[config.mk]
export PLATFORM = ihp-sg13g2
export DESIGN_NAME = fetch_pc_predict
export DESIGN_NICKNAME = d
export VERILOG_FILES = /design/src/rtl/fetch_pc_predict.sv
export SDC_FILE = /design/constraint.sdc
export NUM_CORES = 1
export LEC_CHECK = 0
export ABC_AREA = 1
export BUFFER_PORTS_ARGS = -buffer_cell sg13g2_buf_2
export CAP_MARGIN = 20
export CORE_UTILIZATION = 52
export CTS_CLUSTER_SIZE = 7
export DETAILED_ROUTE_END_ITERATION = 8
export PLACE_DENSITY_LB_ADDON = 0.15
export REMOVE_ABC_BUFFERS = 1
export SYNTH_ARGS = -nofsm -noshare
export SYNTH_HDL_FRONTEND = slang
export SYNTH_SLANG_ARGS = --single-unit
[constraint.sdc]
create_clock -name clk -period 1.6 [get_ports clk]
set_input_delay 0 -clock clk [delete_from_list [all_inputs] [get_ports clk]]
set_output_delay 0 -clock clk [all_outputs]
set_load 0.02 [all_outputs]
[src/rtl/fetch_pc_predict.sv]
// rtl/fetch_pc_predict.sv - fetch next-PC unit with 2-bit direction table, WB misprediction redirect and statistics
module fetch_pc_predict #(
    parameter int unsigned LINES    = 32,
    parameter logic [15:0] RESET_PC = 16'h0000
) (
    input  logic        clk,
    input  logic        rst_n,
    input  logic        stall_if,
    input  logic [15:0] btb_target,
    output logic [15:0] pc_if,
    output logic        pred_taken_if,
    output logic [15:0] pred_target_if,
    input  logic        is_valid_inst_wb,
    input  logic [3:0]  opcode_wb,
    input  logic [15:0] pc_wb,
    input  logic        taken_wb,
    input  logic [15:0] target_wb,
    input  logic        pred_taken_wb,
    input  logic [15:0] pred_target_wb,
    output logic        flush,
    output logic [15:0] branch_count,
    output logic [15:0] mispredict_count
);

    localparam int unsigned IDX_W = $clog2(LINES);

    localparam logic [3:0] OP_BR   = 4'b0000;
    localparam logic [3:0] OP_JMP  = 4'b1100;
    localparam logic [3:0] OP_JSR  = 4'b0100;
    localparam logic [3:0] OP_TRAP = 4'b1111;

    logic [15:0]      pc_q, pc_d;
    logic [1:0]       ctr_q [LINES];
    logic [15:0]      bc_q, bc_d;
    logic [15:0]      mc_q, mc_d;

    logic [IDX_W-1:0] if_idx;
    logic [IDX_W-1:0] wb_idx;
    logic             btb_hit;
    logic             ctrl_wb;
    logic             act_taken;
    logic [15:0]      act_next;
    logic [1:0]       ctr_wb;

    assign if_idx = pc_q[IDX_W:1];
    assign wb_idx = pc_wb[IDX_W:1];

    // The BTB reports a miss by echoing the fetch PC back.
    assign btb_hit        = (btb_target != pc_q);
    assign pred_taken_if  = btb_hit & ctr_q[if_idx][1];
    assign pred_target_if = pred_taken_if ? btb_target : pc_q + 16'd2;

    assign ctrl_wb   = is_valid_inst_wb &
                       ((opcode_wb == OP_BR)  | (opcode_wb == OP_JMP) |
                        (opcode_wb == OP_JSR) | (opcode_wb == OP_TRAP));
    assign act_taken = ctrl_wb & taken_wb;
    assign act_next  = act_taken ? target_wb : pc_wb + 16'd2;

    assign flush = is_valid_inst_wb &
                   ((pred_taken_wb != act_taken) |
                    (act_taken & (pred_target_wb != target_wb)));

    assign ctr_wb = ctr_q[wb_idx];

    always_comb begin
        pc_d = pc_q;
        bc_d = bc_q;
        mc_d = mc_q;
        // Redirect beats a stall; the pipeline controller squashes the stalled fetch.
        if (flush) begin
            pc_d = act_next;
        end else if (!stall_if) begin
            pc_d = pred_target_if;
        end
        if (ctrl_wb && (bc_q != 16'hFFFF)) begin
            bc_d = bc_q + 16'd1;
        end
        if (flush && (mc_q != 16'hFFFF)) begin
            mc_d = mc_q + 16'd1;
        end
    end

    always_ff @(posedge clk or negedge rst_n) begin
        if (!rst_n) begin
            pc_q <= RESET_PC;
            bc_q <= 16'h0000;
            mc_q <= 16'h0000;
        end else begin
            pc_q <= pc_d;
            bc_q <= bc_d;
            mc_q <= mc_d;
        end
    end

    always_ff @(posedge clk or negedge rst_n) begin
        if (!rst_n) begin
            for (int i = 0; i < int'(LINES); i++) begin
                ctr_q[i] <= 2'b01;
            end
        end else if (ctrl_wb) begin
            if (act_taken) begin
                if (ctr_wb != 2'b11) begin
                    ctr_q[wb_idx] <= ctr_wb + 2'd1;
                end
            end else if (ctr_wb != 2'b00) begin
                ctr_q[wb_idx] <= ctr_wb - 2'd1;
            end
        end
    end

    assign pc_if            = pc_q;
    assign branch_count     = bc_q;
    assign mispredict_count = mc_q;

endmodule

Word level (Yosys, flattened, before mapping)
Index checks and enable logic that the tools add are counted.
Word-level totals
  register bits: 112
  latch bits: 0
  memory bits (writable): 0
  memory bits (read-only): 0
  input port bits: 74
  output and inout port bits: 66
  logic and storage cells: 90
  memories kept: 0
Operators by class
  add/sub/neg operators: 6
  multiply operators: 0
  divide/modulo/power cells: 0
  order comparisons: 3
  eq/ne operators: 11
  shift operators: 0
  mux-type cells: 17
  bitwise logic cells: 11
  reduce and logical (&&, ||, !) cells: 7
Operators with widths (number)
  64-bit two-way mux: 3
  64-bit bitwise mux: 2
  16-bit two-way mux: 4
  16-bit by 1-bit adder with 16-bit output (second input constant): 2
  16-bit by 2-bit adder with 16-bit output (second input constant): 2
  16-bit != test: 2
  16-bit != test (second input constant): 2
  2-bit binary-select mux with 5-bit select: 2
  6-bit >= comparator (second input constant): 2
  5-bit NOT with 6-bit output: 2
  2-bit demux with 5-bit select: 1
  2-bit two-way mux: 5
  4-bit equality test (second input constant): 2
  6-bit by 1-bit < comparator with 1-bit output (second input constant): 1
  1-bit bitwise AND: 5
  4-bit by 3-bit equality test with 1-bit output (second input constant): 1
  4-bit zero test: 1
  2-bit by 1-bit != test with 1-bit output (second input constant): 2
  1-bit OR: 4
  2-bit nonzero test: 2
  1-bit logical AND: 3
  3-bit AND reduction: 1
  2-bit by 1-bit adder with 2-bit output (second input constant): 1
  2-bit != test (second input constant): 1
  other kinds (2): 2

Logic depth before layout (Yosys ltp)
Gate-level depths: netlist of run 1.
  depth after elaboration: 10
  gate-level depth with buffers: 17
  mapped depth without buffers: 17

Worst setup path after synthesis of run 1
OpenSTA, ideal clock, no wires.
  path type: reg2reg
  from: register pc_q[2], in the netlist pc_if[2]
  to: register pc_q[12], in the netlist pc_if[12]
  library setup time: 0.123 ns
  arrival: 1.564 ns
  required time: 1.477 ns
  path slack: -0.088 ns
  stages on the path, launching flop included: 11
  path buffers: 1
  period minus slack after synthesis: 1.688 ns
  path through: dfrbpq_1 buf_8 nand2_2 nor3_2 nand4_1 nor3_2 nand3_1 xnor2_1 a21oi_1 a21oi_1 a21oi_1
Between the ends
  longest elaborated chain between the ends: 8
  elaborated cells on any way between the ends: 10
  those cells by class: add/sub: 1; eq/ne: 1; mux: 6; bitwise: 2
RTL lines
  start, declared: line 32  | logic [15:0] pc_q, pc_d;
  start signal, assigned: line 89  | pc_q <= pc_d;
  5-bit NOT with 6-bit output (implied by the code): line 50  | assign pred_taken_if = btb_hit & ctr_q[if_idx][1];
  2-bit binary-select mux with 5-bit select: line 50
  2-bit two-way mux (implied by the code) (2 in series): line 50
  1-bit bitwise AND: line 50
  16-bit two-way mux (*): line 51  | assign pred_target_if = pred_taken_if ? btb_target : pc_q + 16'd2;
  via pred_target_if[12]: line 12  | output logic [15:0] pred_target_if,
  16-bit two-way mux (*): line 72  | end else if (!stall_if) begin
  16-bit two-way mux (*): line 70  | if (flush) begin
The timed path passes the listed nets; every way through them passes the cells marked *. The select of a mux whose other input is x is not followed.
A chain may end at the register's enable or synchronous reset.

Worst setup path in the final report of run 1
  from: register pc_q[2], in the netlist pc_if[2]
  to: output pred_target_if[3]
Between the ends
  longest elaborated chain between the ends: 6
  elaborated cells on any way between the ends: 8
  those cells by class: add/sub: 1; eq/ne: 1; mux: 4; bitwise: 2
RTL lines (line)
  5-bit NOT with 6-bit output (implied by the code): 50
  2-bit binary-select mux with 5-bit select: 50
  2-bit two-way mux (implied by the code) (2 in series): 50
  1-bit bitwise AND: 50
  16-bit two-way mux (*): 51
  end, declared: 12
Mark *: on every way between the ends. The rest lies on a longest branch, timed or not. The select of a mux whose other input is x is not followed.

==> results of run 1 <==
[metrics by stage]
step           hold WS, ns   util  cell area (um^2)
2_1_floorplan       0.0970      -             12200
3_3_place_gp         0.262  0.624             14600
3_5_place_dp         0.255  0.624             14600
4_1_cts           0.000145  0.693             16200
5_1_grt             0.0268  0.714             16700
6_report            0.0258  0.714             16700
[layer usage]
metal / GRT usage / wire length, um
Metal2: 0.298 / 17400
Metal3: 0.178 / 13800
Metal4: 0.00172 / 1510
Metal5: 0 / 37
[layout by cell type (no fill, tap or decap)]
cell type / n
xnor2_1: 42
a21oi_1: 55
xor2_1: 5
nor2b_2: 4
buf_1: 173
and4_1: 1
dfrbpq_1: 104
a22oi_1: 46
nor4_2: 6
nor2b_1: 9
nor2_1: 67
nand2b_1: 24
inv_1: 103
nand4_1: 9
o21ai_1: 82
nand3b_1: 2
inv_2: 11
and3_1: 1
nor3_1: 6
dlygate4sd3_1: 5
buf_4: 9
nand2_2: 34
buf_8: 24
and2_1: 1
a21oi_2: 14
nand3_1: 64
inv_4: 4
buf_2: 147
nand2_1: 170
buf_16: 18
nor2_2: 14
a221oi_1: 4
nand2b_2: 4
nor3_2: 6
a21o_1: 1
dfrbpq_2: 8
[timing repair]
action | CTS | global route
endpoints found under the setup margin | 41 | 126
pin swaps | 23 | 21
hold endpoints to repair | 6 | 0
cloned | 0 | 0
setup buffers | 65 | 31
resized for setup | 58 | 71
hold buffers | 5 | 0
[registers in the layout (all words and copies together) (netlist names)]
name and count:
ctr_q 64, pc_if 16, branch_count 16, mispredict_count 16
[worst max-delay path, stage by stage (launching register included)]
cell and delay [ns]:
dfrbpq_2 0.22, buf_2 0.10, inv_2 0.03, nor2_2 0.15, buf_1 0.12, nand2_2 0.04
nand3_1 0.05, nand3_1 0.07, nand3_1 0.05, nand3_1 0.12, buf_8 0.12, buf_8 0.08
buf_8 0.07, buf_16 0.07, nor2_2 0.05, a21oi_2 0.05, buf_8 0.09
[cell families (layout without fill, tap and decap cells)]
kind of cell	Yosys count	in the layout	synth area share
AOI/OAI and AO/OA	202	202	0.154
xor gates and xnor gates	47	47	0.0541
buffers and inverters	162	494	0.0845
DFF	112	112	0.435
and+or+nand+nor	422	422	0.272
[power by group]
part           internal [mW]  total [mW]  switching (mW)
clock                   1.50        2.28           0.786
combinational           2.36        4.81            2.45
sequential              4.53        4.85           0.321
[cell type report]
class | count | share of cell area
sequential | 112 | 0.329
multi-input combinational | 671 | 0.381
timing repair buffer | 359 | 0.205
inverter | 118 | 0.0409
clock buffer | 17 | 0.0448
[final timing paths]
| kind | endpoint | slack, ns | cells after the start |
|---|---|---|---|
| max | pred_target_if[3] | -0.21 | 16 |
| min | pc_if[9] | 0.03 | 5 |
| max reg2reg | pc_if[5] | -0.19 | 18 |
| min reg2reg | ctr_q[50] | 0.29 | 2 |
| max in group asynchronous | pc_if[10] | 0.69 | 4 |
| min in group asynchronous | mispredict_count[7] | 0.32 | 2 |
==> impl_metrics.tcl, run 1 <==
set metrics [dict create \
    outcome "complete, but fails checks" \
    violations "fanout limit, setup timing" \
    cts_max_path_buffers 2 \
    p_total_mw 11.9 \
    wirelength_mm 32.8 \
    io_pins 140 \
    ys.flop_type "dfrbpq_1" \
    yosysUniqueCellTypes 31 \
    yosys.cell_count.top_type "nand2_1" \
    drtPass1Iterations 5 \
    dp.cells 1178 \
    hold_path_class "input port to register" \
    drv_slew 0 \
    grt_pass1_wl_mm 48.9 \
    path_max_fanout 8 \
    finClkSkew_ns 0.0146 \
    cts.clk_slew.worst_paths_ns 0.03 \
    peakVddDrop_mv 9.85 \
    antenna_left 0 \
    wl_per_cell_um 25.7 \
    clock-sinks 112 \
    required_ns 1.60 \
    grt_usage 0.116 \
    p_per_area_nw_per_um2 714 \
    yosys-top-cells-count "nand2_1, inv_1, dfrbpq_1, o21ai_1, nor2_1" \
    setup_ws_ns -0.211 \
    area.sequential_um2 5500 \
    synth_seq_cells 112 \
    antenna_found_initial 0 \
    num_rows 40 \
    clkLatencyLatePin_ns 0.31 \
    rsz0062_at_grt "true" \
    syn_area_per_cell_um2 13.3 \
    coreArea_um2 23400 \
    place_congestion 0.525 \
    syn_to_final_growth_pct 32.9 \
    grt_max_degree 17 \
    crit_arrival_ns 1.81 \
    worst_slew_pin_slew_ns 0.274 \
    grt_pass1_vias 7374 \
    r2r_start "pc_if[2]" \
    cts_tree "built" \
    io_buffers 139 \
    overflow 0 \
    die_w_um 191 \
    cts_inserted_buffers 17 \
    finalHoldViolations 0 \
    finalSetupViolCount 29 \
    synth_top_area_share 0.435 \
    fin_nets 1353 \
    fin_crit_ns 1.81 \
    drv_fanout 1 \
    die_area_um2 36400 \
    via_per_inst 5.93 \
    fmax_mhz 552 \
    drive_above_1_share 0.237 \
    clockRootBuffer "buf_8" \
    synth.area.top_cells "dfrbpq_1, nand2_1, o21ai_1" \
    relSlewSlack 0.891 \
    p_leak_nw 533 \
    startpoint_type "register" \
    worst-setup-path-type "register to output port" \
    final_cells 1277 \
    yosys.area.top_type "dfrbpq_1" \
    post-place-ws_ns -0.140 \
    yosysWarnings 1 \
    maxCapViolCount 0 \
    vias 7567 \
    worstHoldStart "target_wb[9]" \
    cts_max_level 4 \
    critPathLaunch "pc_if[2]" \
    first_iter_violations 554 \
    post-route-period-util 1.13 \
    drt_drc_violations_left 0 \
    end_kind "output port" \
    n_fill_cell 1125 \
    multi_input_area_um2 6370 \
    yosysSeqAreaShare 0.435 \
    antenna_cells 0 \
    setup_tns_ns -3.77 \
    die_h_um 191 \
    taps 0 \
    netlist_area_um2 12600 \
    start_util 0.538 \
    dp_hpwl_mm 24.4 \
    synthCells 945 \
]
Note: power is estimated with default switching activity, not from simulation.
==> inputs of run 2 (changes only) <==
Settings changed: MAX_ROUTING_LAYER set to Metal4.
==> run 2 against run 1 <==
Critical endpoint unchanged. Largest cell class unchanged. Routed wire length hardly changed. The flow still finishes with violations (fanout limit, setup timing). Sequential power about the same. Die area unchanged. Critical path type unchanged.
==> impl_metrics.tcl, run 2 (synthesis results as in run 1) <==
set metrics [dict create \
    hold_depth 5 \
    combPwrFrac 0.403 \
    regMostFlops "ctr_q" \
    antenna_found_initial 0 \
    finalSetupViolCount 34 \
    p_seq_frac 0.406 \
    r2r_start "pc_if[2]" \
    die_area_um2 36400 \
    mostFrequentLayoutCells "nand2_1, buf_1, buf_2" \
    antenna_left 0 \
    clockRootBuffer "buf_8" \
    clkLatencyLatePin_ns 0.31 \
    coreArea_um2 23400 \
    min_to "pc_if[9]" \
    peakVddDrop_mv 9.90 \
    p_per_area_nw_per_um2 715 \
    worst-setup-path-type "register to output port" \
    reg2reg_depth 18 \
    clock_power_share 0.191 \
    start_util 0.538 \
    grt_pass1_vias 7392 \
    wl_per_cell_um 25.7 \
    rsz0062_at_grt "true" \
    clock-sinks 112 \
    relSlewSlack 0.885 \
    finClkSkew_ns 0.0109 \
    worstHoldStart "target_wb[9]" \
    r2r_slack_ns -0.19 \
    cts_inserted_buffers 17 \
    maxCapViolCount 0 \
    hold_path_class "input port to register" \
    largest_reg_flops 64 \
    fin_util 0.713 \
    required_ns 1.60 \
    antenna_cells 0 \
    fmax_mhz 552 \
    grt_usage 0.161 \
    p_switching_mw 3.56 \
    finalHoldViolations 0 \
    end_kind "output port" \
    overflow 0 \
    fin_crit_ns 1.81 \
    num_rows 40 \
    path_max_fanout 8 \
    place_congestion 0.657 \
    worst_slew_pin_slew_ns 0.287 \
    outcome "complete, but fails checks" \
    cts_max_path_buffers 2 \
    drtPass1Iterations 5 \
    drt_drc_violations_left 0 \
    switching_share 0.298 \
    rr_endpoint "pc_if[5]" \
    p_leak_nw 536 \
    setup_ws_ns -0.212 \
    first_iter_violations 550 \
    dp_hpwl_mm 24.4 \
    startpoint_type "register" \
    drv_fanout 1 \
    wirelength_mm 32.8 \
    grt_pass1_wl_mm 49.0 \
    vias 7585 \
    mostFrequentLayoutCell "nand2_1" \
    io_buffers 139 \
    syn_to_final_growth_pct 32.6 \
    drive_above_1_share 0.235 \
    crit_arrival_ns 1.81 \
    taps 0 \
    cts_max_level 4 \
    violations "fanout limit, setup timing" \
    die_h_um 191 \
    cts_tree "built" \
    drv_slew 0 \
    fin_nets 1350 \
    post-route-period-util 1.13 \
    post-place-ws_ns -0.140 \
    p_int_mw 8.39 \
    grt_max_degree 17 \
    die_w_um 191 \
    io_pins 140 \
    cts.clk_slew.worst_paths_ns 0.03 \
    via_per_inst 5.95 \
]
-- run 2: cell count changes in the layout (fill, tap and decap cells not counted), sizes merged --
cell / previous run / this run
buf: 371 / 368
-- run 2: worst max-delay path by stage --
stage / from / to / depth (start not counted) / slack (ns)
after floorplan: pc_if[1] / pc_if[11] / 10 / -0.69
after global placement: pc_wb[1] / ctr_q[38] / 13 / -0.01
after detailed placement: pc_wb[1] / ctr_q[17] / 15 / -0.14
after CTS: pc_if[2] / pred_target_if[15] / 11 / -0.20
after global routing: pc_if[2] / pred_target_if[9] / 16 / -0.34
final: pc_if[2] / pred_target_if[3] / 16 / -0.21
-- run 2: critical path, stage by stage, from the launching register on --
cell and delay (ns):
dfrbpq_2 0.22, buf_2 0.10, inv_2 0.03, nor2_2 0.16
buf_1 0.12, nand2_2 0.04, nand3_1 0.05, nand3_1 0.08
nand3_1 0.05, nand3_1 0.12, buf_8 0.12, buf_8 0.08
buf_8 0.07, buf_16 0.07, nor2_2 0.05, a21oi_2 0.05
buf_8 0.09
-- run 2: timing repair --
action	4_1_cts	5_1_grt
gates resized for setup	58	70
endpoints found under the hold margin	6	0
hold buffers	5	0
pin swaps	23	23
endpoints found under the setup margin	41	126
setup buffers	65	29
-- run 2: area by class of cell --
cell class / count / area, um^2
Multi-Input combinational cell: 671 / 6370
Sequential cell: 112 / 5500
Timing Repair Buffer: 356 / 3400
Fill cell: 1120 / 6740
Clock buffer: 17 / 749
Inverter: 118 / 684
-- run 2: power groups by stage --
stage                     registers [mW]  logic, mW  clock network [mW]
after global routing                4.90       5.17                2.41
final                               4.85       4.81                2.28
after CTS                           4.84       4.51                2.30
after detailed placement            4.86       3.48                   0
after global placement              4.85       3.43                   0
after floorplan                     5.04       1.59                   0
-- run 2: layer usage --
metal,up-vias,wire (um),track usage
Metal5,-,0,-
Metal4,0,1820,0.00208
Metal3,283,13800,0.180
Metal2,3461,17100,0.296
Metal1,3841,-,-
-- run 2: per-stage QoR --
stage	hold slack (ns)	TNS (ns)	power, mW	cell area, um^2	cells
after floorplan	0.0970	-29.07	6.63	12200	901
after global placement	0.262	-0.0967	8.28	14600	1178
after detailed placement	0.255	-5.50	8.34	14600	1178
after CTS	0.000145	-1.59	11.6	16200	1254
after global routing	0.0342	-9.97	12.5	16700	1274
final	0.0199	-3.84	11.9	16700	1274
==> inputs of run 3 (changes only) <==
Settings changed: ABC_AREA 1 to 0, CAP_MARGIN 20 to unset.
==> run 3 against run 2 <==
The flow still finishes with violations (fanout limit, setup timing). Global-route usage decreased by 0.092 points. Clock power about the same. Routed wire length up 3.0%. Synthesized cell count shrank 18%. Cell area up 7.6%. Die area is 5.5% higher. Critical path type unchanged. Highest routed layer unchanged.
==> impl_metrics.tcl, run 3 <==
set metrics [dict create \
    outcome "complete, but fails checks" \
    violations "fanout limit, setup timing" \
    num_rows 42 \
    via_per_inst 6.38 \
    setup_ws_ns -0.282 \
    mostFrequentLayoutCells "buf_2, buf_1, dfrbpq_1" \
    crit_arrival_ns 1.88 \
    synthCells 774 \
    area.sequential_um2 5500 \
    finClkSkew_ns 0.0117 \
    reg2reg_depth 10 \
    grt_usage 0.160 \
    worst_slew_pin_slew_ns 0.325 \
    n_fill_cell 1165 \
    dp_hpwl_mm 26.4 \
    antenna_found_initial 0 \
    drtPass1Iterations 5 \
    place_congestion 0.735 \
    grt_max_degree 17 \
    hold_depth 4 \
    worst-setup-path-type "register to output port" \
    wl_per_cell_um 29.7 \
    io_buffers 139 \
    antenna_left 0 \
    grt_pass1_wl_mm 51.7 \
    io_pins 140 \
    fmax_mhz 531 \
    first_iter_violations 514 \
    cts_max_path_buffers 2 \
    relSlewSlack 0.870 \
    cts_inserted_buffers 17 \
    rr_endpoint "ctr_q[54]" \
    ys.flop_type "dfrbpq_1" \
    post-place-ws_ns -0.354 \
    fin_nets 1212 \
    cts_tree "built" \
    rsz0062_at_grt "true" \
    cts.clk_slew.worst_paths_ns 0.03 \
    drt_drc_violations_left 0 \
    clkLatencyLatePin_ns 0.30 \
    clockRootBuffer "buf_8" \
    fin_area_um2 18000 \
    end_kind "output port" \
    yosys-top-cells-count "dfrbpq_1, mux2_1, nand2_1, xnor2_1, o21ai_1" \
    p_per_area_nw_per_um2 651 \
    largest_reg_flops 64 \
    die_w_um 196 \
    mostFrequentLayoutCell "buf_2" \
    finalHoldViolations 0 \
    multi_input_area_um2 7370 \
    hold_ws_ns 0.0163 \
    synth_seq_cells 112 \
    yosys.area.top_type "dfrbpq_1" \
    overflow 0 \
    cts_max_level 4 \
    wirelength_mm 33.8 \
    start_util 0.528 \
    syn_to_final_growth_pct 33.7 \
    p_leak_nw 611 \
    yosys.cell_count.top_type "dfrbpq_1" \
    antenna_cells 0 \
    required_ns 1.60 \
    taps 0 \
    coreArea_um2 25500 \
    finalSetupViolCount 97 \
    startpoint_type "register" \
    yosysUniqueCellTypes 35 \
    drv_slew 0 \
    clock-sinks 112 \
    peakVddDrop_mv 8.77 \
    syn_area_per_cell_um2 17.4 \
    r2r_slack_ns -0.26 \
    yosysWarnings 1 \
    die_h_um 196 \
    vias 7242 \
    min_to "branch_count[14]" \
    hold_path_class "input port to register" \
    place_area_um2 15900 \
    drive_above_1_share 0.272 \
    grt_pass1_vias 7370 \
    worstHoldStart "is_valid_inst_wb" \
    fin_crit_ns 1.88 \
    drv_fanout 1 \
    yosysSeqAreaShare 0.408 \
    synth_top_area_share 0.408 \
    post-route-period-util 1.18 \
    synth.area.top_cells "dfrbpq_1, mux2_1, xnor2_1" \
    netlist_area_um2 13400 \
    r2r_start "ctr_q[46]" \
    die_area_um2 38300 \
    path_max_fanout 6 \
    maxCapViolCount 0 \
    regMostFlops "ctr_q" \
]
## run 3: cell type report
| type | count | area share |
|---|---|---|
| multi-input cells | 579 | 0.410 |
| repair buffers | 412 | 0.237 |
| flip-flops and latches | 112 | 0.306 |
| clock buffers | 17 | 0.0417 |
| inverters | 16 | 0.00484 |
## run 3: what timing repair did
item	CTS	global route
endpoints found under the setup margin	97	112
endpoints found under the hold margin	14	0
hold buffers	15	0
resized for setup	66	43
pin swaps	32	27
setup buffers	30	21
## run 3: power by group
part / switching [mW] / internal (mW) / total [mW]
Combinational: 2.12 / 2.57 / 4.69
Sequential: 0.295 / 4.44 / 4.73
Clock: 0.776 / 1.50 / 2.27
Total: 3.19 / 8.50 / 11.7
## run 3: kinds of logic after synthesis
group | Yosys count | synth area share
AOI/OAI and AO/OA | 101 | 0.0740
xor gates and xnor gates | 85 | 0.0918
buffers and inverters | 83 | 0.0557
DFF | 112 | 0.408
muxes | 110 | 0.163
and+or+nand+nor | 283 | 0.207
## run 3: per-layer routing
metal,up-vias,part of all wire,global-route usage,wire (um)
Metal4,0,0.049,0.00579,1660
Metal5,-,0,-,0
Metal3,260,0.42,0.174,14300
Metal1,3565,-,-,-
Metal2,3417,0.53,0.297,17800
## run 3: critical path, stage by stage (launching register included)
cell and delay [ns]:
dfrbpq_2 0.19, buf_8 0.09, buf_2 0.08, mux4_1 0.24, mux4_1 0.20, nor2_2 0.04
a221oi_1 0.17, buf_8 0.17, buf_8 0.08, buf_1 0.07, mux2_1 0.17, buf_8 0.09
## run 3: how the worst max path moves through the flow
stage | slack (ns) | start | end
2_1_floorplan | -1.87 | pc_if[1] | pc_if[3]
3_3_place_gp | -0.25 | pc_wb[1] | ctr_q[63]
3_5_place_dp | -0.35 | pc_wb[1] | ctr_q[14]
4_1_cts | -0.28 | pc_if[1] | pred_target_if[0]
5_1_grt | -0.36 | ctr_q[60] | ctr_q[48]
6_report | -0.28 | pc_if[1] | pred_target_if[0]
## run 3: stage by stage
stage	setup TNS [ns]	total power, mW	std cells	utilization
final	-18.42	11.7	1136	0.706
after global placement	-15.05	8.21	1056	0.626
after CTS	-15.17	11.4	1117	0.692
after detailed placement	-20.36	8.28	1056	0.626
after global routing	-28.42	12.2	1136	0.706
after floorplan	-81.29	6.67	707	-
